## config.mk

```make
export PLATFORM = ihp-sg13g2
export DESIGN_NAME = poly_lift_stream
export DESIGN_NICKNAME = d
export VERILOG_FILES = /design/src/rtl/poly_lift_stream.sv
export SDC_FILE = /design/constraint.sdc
export NUM_CORES = 2
export LEC_CHECK = 0
export BUFFER_PORTS_ARGS = -buffer_cell sg13g2_buf_4
export CAP_MARGIN = 20
export CORE_MARGIN = 20
export CORE_UTILIZATION = 55
export DETAILED_ROUTE_END_ITERATION = 10
export HOLD_SLACK_MARGIN = 0.02
export PLACE_DENSITY_LB_ADDON = 0.25
export SKIP_LAST_GASP = 1
export SLEW_MARGIN = 20
export SYNTH_ARGS = -nofsm -noshare
export SYNTH_HDL_FRONTEND = slang
export SYNTH_SLANG_ARGS = --single-unit
```

## constraint.sdc

```tcl
create_clock -name clk -period 2.55 [get_ports clk]
set_input_delay 0.51 -clock clk [delete_from_list [all_inputs] [get_ports clk]]
set_output_delay 0.51 -clock clk [all_outputs]
set_load 0.01 [all_outputs]
```

## src/rtl/poly_lift_stream.sv

```systemverilog
// Streaming NTRU lift: m1 = S3(m/Phi1) with m1[N-1]=0, m0 = (x-1)*m1 in Rq, LANES coeffs per beat.
// One frame at a time: LOAD the whole of m, one PREP cycle, then EMIT under valid/ready.
module poly_lift_stream #(
   parameter int NTRU_N = 701,
   parameter int Q_BITS = 13,
   parameter int LANES  = 1
) (
   input  logic                    clk,
   input  logic                    rst_n,
   input  logic                    in_valid,
   output logic                    in_ready,
   input  logic [2*LANES-1:0]      in_data,
   output logic                    out_valid,
   input  logic                    out_ready,
   output logic [Q_BITS*LANES-1:0] out_m0,
   output logic [2*LANES-1:0]      out_m1,
   output logic                    out_last,
   output logic                    busy
);
   localparam int BEATS = (NTRU_N + LANES - 1) / LANES;
   localparam int CW = (BEATS > 1) ? $clog2(BEATS) : 1;
   localparam logic [CW-1:0] LAST_BEAT = CW'(BEATS - 1);
   localparam bit K_IS_SUM = (NTRU_N % 3) == 2;

   if (NTRU_N % 3 == 0) begin : g_bad_n
      $error("poly_lift_stream: NTRU_N must not be a multiple of 3");
   end

   typedef enum logic [1:0] {S_LOAD, S_PREP, S_EMIT} state_t;

   // Coefficients are kept as residues 0,1,2 where 2 doubles as the -1 wire code.
   function automatic logic [1:0] add3(input logic [1:0] a, input logic [1:0] b);
      logic [2:0] s;
      s = {1'b0, a} + {1'b0, b};
      return (s >= 3'd3) ? 2'(s - 3'd3) : s[1:0];
   endfunction

   function automatic logic [1:0] neg3(input logic [1:0] a);
      return (a == 2'd0) ? 2'd0 : 2'd3 - a;
   endfunction

   function automatic logic [1:0] norm3(input logic [1:0] a);
      return (a == 2'b11) ? 2'b00 : a;
   endfunction

   function automatic logic signed [2:0] sval(input logic [1:0] a);
      return (a == 2'd2) ? -3'sd1 : $signed({1'b0, a});
   endfunction

   state_t                   state_q, state_d;
   logic [CW-1:0]            in_cnt_q, in_cnt_d;
   logic [CW-1:0]            out_cnt_q, out_cnt_d;
   logic [1:0]               sum_q, sum_d;
   logic [1:0]               k_q, k_d;
   logic [1:0]               c_q, c_d;
   logic                     in_ready_q, in_ready_d;
   logic                     out_valid_q, out_valid_d;
   logic                     out_last_q, out_last_d;
   logic                     busy_q, busy_d;
   logic [Q_BITS*LANES-1:0]  out_m0_q, out_m0_d;
   logic [2*LANES-1:0]       out_m1_q, out_m1_d;
   logic [2*LANES-1:0]       buf_q [BEATS];

   logic                     in_fire, out_fire, wr_en;
   logic [2*LANES-1:0]       wr_dat;
   logic [1:0]               beat_sum, k_new, k_use, prev, m1v, calc_c;
   logic signed [2:0]        d;
   logic [CW-1:0]            rd_beat;
   logic [Q_BITS*LANES-1:0]  calc_m0;
   logic [2*LANES-1:0]       calc_m1;

   assign in_fire  = (state_q == S_LOAD) && in_ready_q && in_valid;
   assign out_fire = (state_q == S_EMIT) && out_valid_q && out_ready;
   assign k_new    = K_IS_SUM ? sum_q : neg3(sum_q);

   // Lanes past the end of the polynomial are dropped before they reach the buffer or the sum.
   always_comb begin
      wr_dat   = '0;
      beat_sum = sum_q;
      for (int j = 0; j < LANES; j++) begin
         if (int'(in_cnt_q) * LANES + j < NTRU_N) begin
            wr_dat[2*j +: 2] = norm3(in_data[2*j +: 2]);
            beat_sum = add3(beat_sum, norm3(in_data[2*j +: 2]));
         end
      end
   end

   // Lane chain: m1[i] = m1[i-1] - m[i] - k, m0[i] = m1[i-1] - m1[i] as a small signed integer.
   always_comb begin
      rd_beat = '0;
      if (state_q == S_EMIT && !out_last_q) rd_beat = out_cnt_q + CW'(1);
      k_use   = (state_q == S_PREP) ? k_new : k_q;
      prev    = (state_q == S_PREP) ? 2'd0 : c_q;
      calc_m0 = '0;
      calc_m1 = '0;
      m1v     = '0;
      d       = '0;
      for (int j = 0; j < LANES; j++) begin
         if (int'(rd_beat) * LANES + j < NTRU_N) begin
            m1v = add3(prev, neg3(add3(buf_q[rd_beat][2*j +: 2], k_use)));
            d   = sval(prev) - sval(m1v);
            calc_m1[2*j +: 2]           = m1v;
            calc_m0[Q_BITS*j +: Q_BITS] = {{(Q_BITS-3){d[2]}}, d};
            prev = m1v;
         end
      end
      calc_c = prev;
   end

   always_comb begin
      state_d     = state_q;
      in_cnt_d    = in_cnt_q;
      out_cnt_d   = out_cnt_q;
      sum_d       = sum_q;
      k_d         = k_q;
      c_d         = c_q;
      in_ready_d  = in_ready_q;
      out_valid_d = out_valid_q;
      out_last_d  = out_last_q;
      out_m0_d    = out_m0_q;
      out_m1_d    = out_m1_q;
      wr_en       = 1'b0;
      case (state_q)
         S_LOAD: begin
            in_ready_d = 1'b1;
            if (in_fire) begin
               wr_en = 1'b1;
               sum_d = beat_sum;
               if (in_cnt_q == LAST_BEAT) begin
                  in_cnt_d   = '0;
                  in_ready_d = 1'b0;
                  state_d    = S_PREP;
               end else begin
                  in_cnt_d = in_cnt_q + CW'(1);
               end
            end
         end
         S_PREP: begin
            k_d         = k_new;
            sum_d       = '0;
            c_d         = calc_c;
            out_m0_d    = calc_m0;
            out_m1_d    = calc_m1;
            out_cnt_d   = '0;
            out_last_d  = (BEATS == 1);
            out_valid_d = 1'b1;
            state_d     = S_EMIT;
         end
         S_EMIT: begin
            if (out_fire) begin
               if (out_last_q) begin
                  out_valid_d = 1'b0;
                  out_last_d  = 1'b0;
                  in_ready_d  = 1'b1;
                  state_d     = S_LOAD;
               end else begin
                  out_cnt_d  = rd_beat;
                  c_d        = calc_c;
                  out_m0_d   = calc_m0;
                  out_m1_d   = calc_m1;
                  out_last_d = (rd_beat == LAST_BEAT);
               end
            end
         end
         default: state_d = S_LOAD;
      endcase
      busy_d = (state_d != S_LOAD);
   end

   always_ff @(posedge clk or negedge rst_n) begin
      if (!rst_n) begin
         state_q     <= S_LOAD;
         in_cnt_q    <= '0;
         out_cnt_q   <= '0;
         sum_q       <= '0;
         k_q         <= '0;
         c_q         <= '0;
         in_ready_q  <= 1'b0;
         out_valid_q <= 1'b0;
         out_last_q  <= 1'b0;
         busy_q      <= 1'b0;
         out_m0_q    <= '0;
         out_m1_q    <= '0;
      end else begin
         state_q     <= state_d;
         in_cnt_q    <= in_cnt_d;
         out_cnt_q   <= out_cnt_d;
         sum_q       <= sum_d;
         k_q         <= k_d;
         c_q         <= c_d;
         in_ready_q  <= in_ready_d;
         out_valid_q <= out_valid_d;
         out_last_q  <= out_last_d;
         busy_q      <= busy_d;
         out_m0_q    <= out_m0_d;
         out_m1_q    <= out_m1_d;
      end
   end

   always_ff @(posedge clk) begin
      if (wr_en) buf_q[in_cnt_q] <= wr_dat;
   end

   assign in_ready  = in_ready_q;
   assign out_valid = out_valid_q;
   assign out_m0    = out_m0_q;
   assign out_m1    = out_m1_q;
   assign out_last  = out_last_q;
   assign busy      = busy_q;
endmodule

```

# ---- Word level (Yosys, flattened, before mapping)
# Memory sizes are Yosys's and may differ from the RTL's.
# Cells that the tools add are included.
dict set report totals {
  regBits 47
  ram_bits 1402
  input_bits 6
  out_inout_bits 19
  word_cells 108
  n_memories 1
}
# memory words word_bits read_ports rd_clocked_by_memory_dff wr line_no
set mem_list {}
lappend mem_list {buf_q 701 2 1 0 1 62} ;# logic [2*LANES-1:0] buf_q [BEATS];
dict set report op_classes {
  addsub 10
  n_lt_le_gt_ge 5
  n_eq_ne 12
  muxes 50
  reduce_logical 18
}
# op n
set ops {}
lappend ops {{2-to-1 mux 10 bit} 4}
lappend ops {{2-to-1 mux 2 bit} 20}
lappend ops {{2-to-1 mux 13 bit} 3}
lappend ops {{case mux 13 bit (2 select lines)} 1}
lappend ops {{adder 10 x 1 -> 10 bit, second input constant} 2}
lappend ops {{equality test 10 bit, second input constant} 2}
lappend ops {{< comparator 10 bit, second input constant} 2}
lappend ops {{case mux 10 bit (2 select lines)} 1}
lappend ops {{2-to-1 mux 1 bit} 12}
lappend ops {{case mux 2 bit (2 select lines)} 3}
lappend ops {{AND reduction 3 bit} 4}
lappend ops {{adder 2 x 2 -> 3 bit} 3}
lappend ops {{>= comparator 3 x 2 -> 1 bit, second input constant} 3}
lappend ops {{equality test 2 bit, second input constant} 4}
lappend ops {{!= test 2 bit, second input constant} 4}
lappend ops {{nonzero test 2 bit} 4}
lappend ops {{2-to-1 mux 3 bit} 2}
lappend ops {{case mux 1 bit (2 select lines)} 3}
lappend ops {{case mux 2 bit (3 select lines)} 1}
lappend ops {{subtractor 2 bit, second input constant} 3}
lappend ops {{logical AND 1 bit} 5}
lappend ops {{logical NOT 2 bit} 2}
lappend ops {{AND reduction 2 bit} 2}
lappend ops {{subtractor 3 bit} 1}
lappend ops {{other kinds (4)} 4}

# ---- Depth between registers and ports, before layout
# An unclocked memory read counts as a cell.
dict set report logic_depth {
  word_depth 19
  depth_mapped 24
  depth_no_buf 15
}

# ---- Worst setup path after synthesis
# No wires, ideal clock.
dict set report synth_timing {
  kind {register to register}
  startpoint {register out_last_q (netlist: out_last)}
  endpoint {register c_q[0]}
  setup_ns 0.125
  arrival_ns 2.473
  required_ns 2.425
  setup_slack_ns -0.047
  stages_incl_launch_ff 23
  path_buffers 8
  synth_period_minus_slack_ns 2.597
  path_cell_list {dfrbpq_1 -> buf_2 -> or2_1 -> buf_4 -> nor2_2 -> buf_4 -> buf_8 -> buf_8 -> mux4_1 -> a221oi_1 -> a21oi_1 -> or3_1 -> a221oi_1 -> a22oi_1 -> nor2_2 -> buf_8 -> nor2_2 -> buf_4 -> mux2_2 -> mux2_1 -> buf_4 -> a221oi_1 -> o21ai_1}
}
dict set report synth_between {
  elab_chain_cells 16
  elab_cells_between_ends 22
  cone_classes {add/sub: 5; order compare: 3; eq/ne: 1; mux: 8; reduce/logical: 4; memory: 1}
}
# item line_no
set synth_rtl {}
lappend synth_rtl {{start, declared} 58} ;# logic out_last_q, out_last_d;
lappend synth_rtl {{start signal, assigned} 193} ;# out_last_q <= out_last_d;
lappend synth_rtl {{logical NOT 1 bit} 91} ;# if (state_q == S_EMIT && !out_last_q) rd_beat = out_cnt_q + CW'(1);
lappend synth_rtl {{logical AND 1 bit} 91}
lappend synth_rtl {{2-to-1 mux 10 bit} 91}
lappend synth_rtl {{memory (701 x 2 bit)} -}
lappend synth_rtl {{adder 2 x 2 -> 3 bit} 34} ;# s = {1'b0, a} + {1'b0, b};
lappend synth_rtl {{>= comparator 3 x 2 -> 1 bit or subtractor 2 bit (tied branches)} 35} ;# return (s >= 3'd3) ? 2'(s - 3'd3) : s[1:0];
lappend synth_rtl {{2-to-1 mux 2 bit} 35}
lappend synth_rtl {{subtractor 2 bit or logical NOT 2 bit (tied branches)} 39} ;# return (a == 2'd0) ? 2'd0 : 2'd3 - a;
lappend synth_rtl {{2-to-1 mux 2 bit} 39}
lappend synth_rtl {{adder 2 x 2 -> 3 bit} 34}
lappend synth_rtl {{>= comparator 3 x 2 -> 1 bit or subtractor 2 bit (tied branches)} 35}
lappend synth_rtl {{2-to-1 mux 2 bit} 35}
lappend synth_rtl {{2-to-1 mux 2 bit} 99} ;# if (int'(rd_beat) * LANES + j < NTRU_N) begin
lappend synth_rtl {{2-to-1 mux 2 bit} 151} ;# if (out_last_q) begin
lappend synth_rtl {{2-to-1 mux 2 bit} 150} ;# if (out_fire) begin
lappend synth_rtl {{case mux 2 bit (2 select lines)} 123} ;# case (state_q)
lappend synth_rtl {{end signal, assigned} 177} ;# c_q <= '0;
lappend synth_rtl {{end signal, assigned} 190} ;# c_q <= c_d;
lappend synth_rtl {{end, declared} 55} ;# logic [1:0] c_q, c_d;
# Several ways; a longest one is shown, not always the timed one. The select of a mux whose other input is x is not followed.
# A chain may end at the register's enable or synchronous reset.

# ---- Worst setup path in the final report
dict set report layout_timing {
  startpoint {register out_cnt_q[0]}
  endpoint {register out_m0_q[0] (netlist: out_m0[0])}
}
dict set report layout_between {
  elab_chain_cells 18
  elab_cells_between_ends 22
  cone_classes {add/sub: 7; order compare: 3; eq/ne: 1; mux: 9; reduce/logical: 1; memory: 1}
}
# item line_no
set layout_rtl {}
lappend layout_rtl {{start, declared} 52} ;# logic [CW-1:0] out_cnt_q, out_cnt_d;
lappend layout_rtl {{start signal, assigned} 187} ;# out_cnt_q <= out_cnt_d;
lappend layout_rtl {{adder 10 x 1 -> 10 bit (*)} 91}
lappend layout_rtl {{2-to-1 mux 10 bit (*)} 91}
lappend layout_rtl {{memory (701 x 2 bit)} -}
lappend layout_rtl {{adder 2 x 2 -> 3 bit} 34}
lappend layout_rtl {{>= comparator 3 x 2 -> 1 bit or subtractor 2 bit (tied branches)} 35}
lappend layout_rtl {{2-to-1 mux 2 bit} 35}
lappend layout_rtl {{subtractor 2 bit or logical NOT 2 bit (tied branches)} 39}
lappend layout_rtl {{2-to-1 mux 2 bit} 39}
lappend layout_rtl {{[... 2 more ...]} -}
lappend layout_rtl {{2-to-1 mux 2 bit} 35}
lappend layout_rtl {{equality test 2 bit} 47} ;# return (a == 2'd2) ? -3'sd1 : $signed({1'b0, a});
lappend layout_rtl {{2-to-1 mux 3 bit} 47}
lappend layout_rtl {{subtractor 3 bit} 101} ;# d = sval(prev) - sval(m1v);
lappend layout_rtl {{2-to-1 mux 13 bit (*)} 99}
lappend layout_rtl {{2-to-1 mux 13 bit} 151}
lappend layout_rtl {{2-to-1 mux 13 bit} 150}
lappend layout_rtl {{case mux 13 bit (2 select lines) (*)} 123}
lappend layout_rtl {{end signal, assigned} 195} ;# out_m0_q <= out_m0_d;
lappend layout_rtl {{end, declared} 60} ;# logic [Q_BITS*LANES-1:0] out_m0_q, out_m0_d;
# Every way passes the cells marked *; elsewhere a longest branch is shown, timed or not. The select of a mux whose other input is x is not followed.

==> impl_metrics.json <==
{
  "p_leak_nw": 5936,
  "dp_hpwl_mm": 267.7,
  "clock_skew_ps": 53.36,
  "numPortBuffers": 24,
  "worst_pin_slew_ps": 646.0,
  "antenna_found_initial": 1,
  "vias": 54420,
  "fp.dieH_um": 529.5,
  "start_util_pct": 55.68,
  "synth_seq_cells": 1439,
  "yosys-top-cells-area": "dfrbpq_1 54%, mux2_1 21%, mux4_1 6.3%, nand2_1 3.4%, nor2_1 2.5%",
  "final_nets": 8260,
  "slew_headroom_pct": 74.24,
  "h-tree-depth": 5,
  "tns_ps": -6667,
  "wl_mm": 346.8,
  "grt.overflow.total": 0,
  "synth_warnings": 1,
  "cts.clk_slew.worst_paths_ps": 30,
  "final_cell_mix": "1493 x mux2_1, 1435 x dfrbpq_1, 1402 x tiehi",
  "vias_per_cell": 6.579,
  "ir_drop_mv": 11.61,
  "maxCapViolations": 0,
  "rsz0062_at_grt": "yes",
  "globalplace.congestion": 0.5798,
  "rows": 128,
  "fmax_mhz": 280.1,
  "slew_viol_final": 0,
  "layout_commonest_cell": "mux2_1",
  "crit_fanout": 8,
  "clock_path_buffers": 4,
  "drc": 0,
  "hold_violations": 0,
  "drive_gt1_share_pct": 11.05,
  "metal3_length_mm": 158.4,
  "ys_types": 42,
  "hp-class": "input port to asynchronous set/reset pin",
  "drtIter0Drc": 4001,
  "drtAntennaViolNets": 0,
  "timing.critical_path.mode_cell": "buf_2",
  "area_delta_synth_final_pct": 21.82,
  "wl_metal4_mm": 27.51,
  "synth.avg_cell_area_um2": 22.15,
  "drv_fanout": 3,
  "coreArea_um2": 236700,
  "power.total_mw": 65.39,
  "cpPeakStageDelay_ps": 300,
  "grt_max_degree": 17,
  "num_tap_cells": 0,
  "clockRootBuffer": "buf_16",
  "yosysSeqAreaShare_pct": 53.50,
  "outcome": "finished with violations",
  "fin_ws_ps": -1020,
  "wl_metal2_mm": 158.7,
  "die_w_um": 529.5,
  "worstSetupPathType": "flop to flop",
  "setup_viol": 7,
  "endpoint_kind": "flop",
  "grt.total_usage_pct": 15.56,
  "critPathLaunchType": "flop",
  "cp_data_arrival_time_ps": 3930,
  "fin_cells": 8271,
  "violations": "max-fanout violations, negative setup slack",
  "period_share_pct": 140.0,
  "io_pins": 25,
  "clock_latency_ps": 470,
  "routedWlPerCell_um": 41.93,
  "dp.cells": 7963,
  "synth_top_area_share_pct": 53.50,
  "grt_pass1_vias": 54850,
  "pwr_density_cell_nw_per_um2": 407.4,
  "crit_slowest_cell": "a221oi_1",
  "cts_sinks": 1439,
  "yosysTopAreaCell": "dfrbpq_1",
  "period_needed_ps": 3570,
  "syn_inst": 5948,
  "hold_buffers": 0,
  "die-area_um2": 280300,
  "cts_tree": "built",
  "grt_pass1_wl_mm": 485.0,
  "syn_area_um2": 131800,
  "firstDrtPassIters": 5,
  "cts_inserted_buffers": 229,
  "required_ps": 2910
}
## per-stage QoR
stage	cell area, um2	hold WS [ps]	utilization, %	setup slack, ps
floorplan	142000	279.0	-	4.378
global placement	148200	294.0	62.63	-1182
detailed placement	148200	299.2	62.64	-1200
CTS	160200	160.8	67.70	-908.7
global route	160500	68.35	67.81	-1136
finish	160500	273.8	67.83	-1020
## final cells by class
type,instances,area (um2)
Multi-Input combinational cell,3813,54270
Fill cell,10270,76140
Clock buffer,241,10930
Antenna cell,6,32.66
Inverter,51,284.9
Tie cell,1402,10180
Sequential cell,1439,70500
Clock inverter,1,5.443
Timing Repair Buffer,1318,14320
## worst paths after layout
path / from / slack [ps] / depth (start not counted) / to
setup / recovery: out_cnt_q[0]$_DFFE_PN0P_ / -1020 / 25 / out_m0[0]$_DFFE_PN0P_
hold / removal: rst_n / 270 / 1 / k_q[0]$_DFF_PN0_
setup reg to reg: out_cnt_q[0]$_DFFE_PN0P_ / -1020 / 25 / out_m0[0]$_DFFE_PN0P_
hold reg to reg: buf_q[357][0]$_DFFE_PP_ / 310 / 2 / buf_q[357][0]$_DFFE_PP_
max in group asynchronous: rst_n / 1660 / 3 / in_cnt_q[1]$_DFFE_PN0P_
min in group clk: in_data[0] / 280 / 3 / k_new[1]$_DFFE_PN0P_
## flip-flops by register name, summed over array words and instances, names as in the netlist
name,flops
buf_q,1402
busy,1
c_q,2
in_cnt_q,10
in_ready,1
k_new,2
k_q,2
out_cnt_q,10
out_last,1
out_m0,3
out_m1,2
out_valid,1
state_q,2
## worst max-delay path: cells and delay by family (launching register included)
kind,cells,cell delay (ps)
AO/OA/AOI/OAI,8,1420
buffers and inverters,11,1280
AND/OR/NAND/NOR,5,430
flip-flops,1,220
XOR/XNOR,1,110
## synthesized netlist by cell type
cell      number
a21o_1        39
a21oi_1      121
a21oi_2        4
a221oi_1     105
a22oi_1      117
and2_1        43
and2_2         1
and3_1         7
and3_2         1
and4_1         7
buf_1        423
buf_16         5
buf_2         50
buf_4         81
buf_8         85
dfrbpq_1    1439
inv_1         48
inv_2          3
mux2_1      1495
mux2_2         1
mux4_1       219
nand2_1      622
nand2_2        7
nand2b_1      96
nand3_1       94
nand3b_1      11
nand4_1       20
nor2_1       455
nor2_2        13
nor2b_1       20
nor2b_2        1
nor3_1        81
nor3_2        10
nor4_1        27
nor4_2         3
o21ai_1      140
or2_1         16
or3_1          9
or4_1          8
tiehi          1
xnor2_1       16
xor2_1         4
## power breakdown
group,switching [mW],internal [mW]
clock network,7.10,13.7
logic,7.42,6.40
registers,0.0462,30.7
## layer usage
metal	share of wire [%]	up-vias	track usage [%]
Metal5	0.65	-	0.1633
Metal4	7.9	133	1.619
Metal3	46	2693	26.00
Metal2	46	25920	35.43
Metal1	-	25670	-
## kinds of logic after synthesis
family / share of synthesized area, %
multiplexers: 26.94
AO/OA/AOI/OAI: 4.337
flip-flops: 53.50
other: 0.005508
AND/OR/NAND/NOR: 9.522
buffers and inverters: 5.475
XOR/XNOR: 0.2203
## repair_timing
item                                    4_1_cts  5_1_grt
cloned                                        0        0
gates resized for setup                      87       30
setup buffers                                52       13
pin swaps                                    63       32
endpoints found under the setup margin        7      108
(Power assumes the default switching activity.)
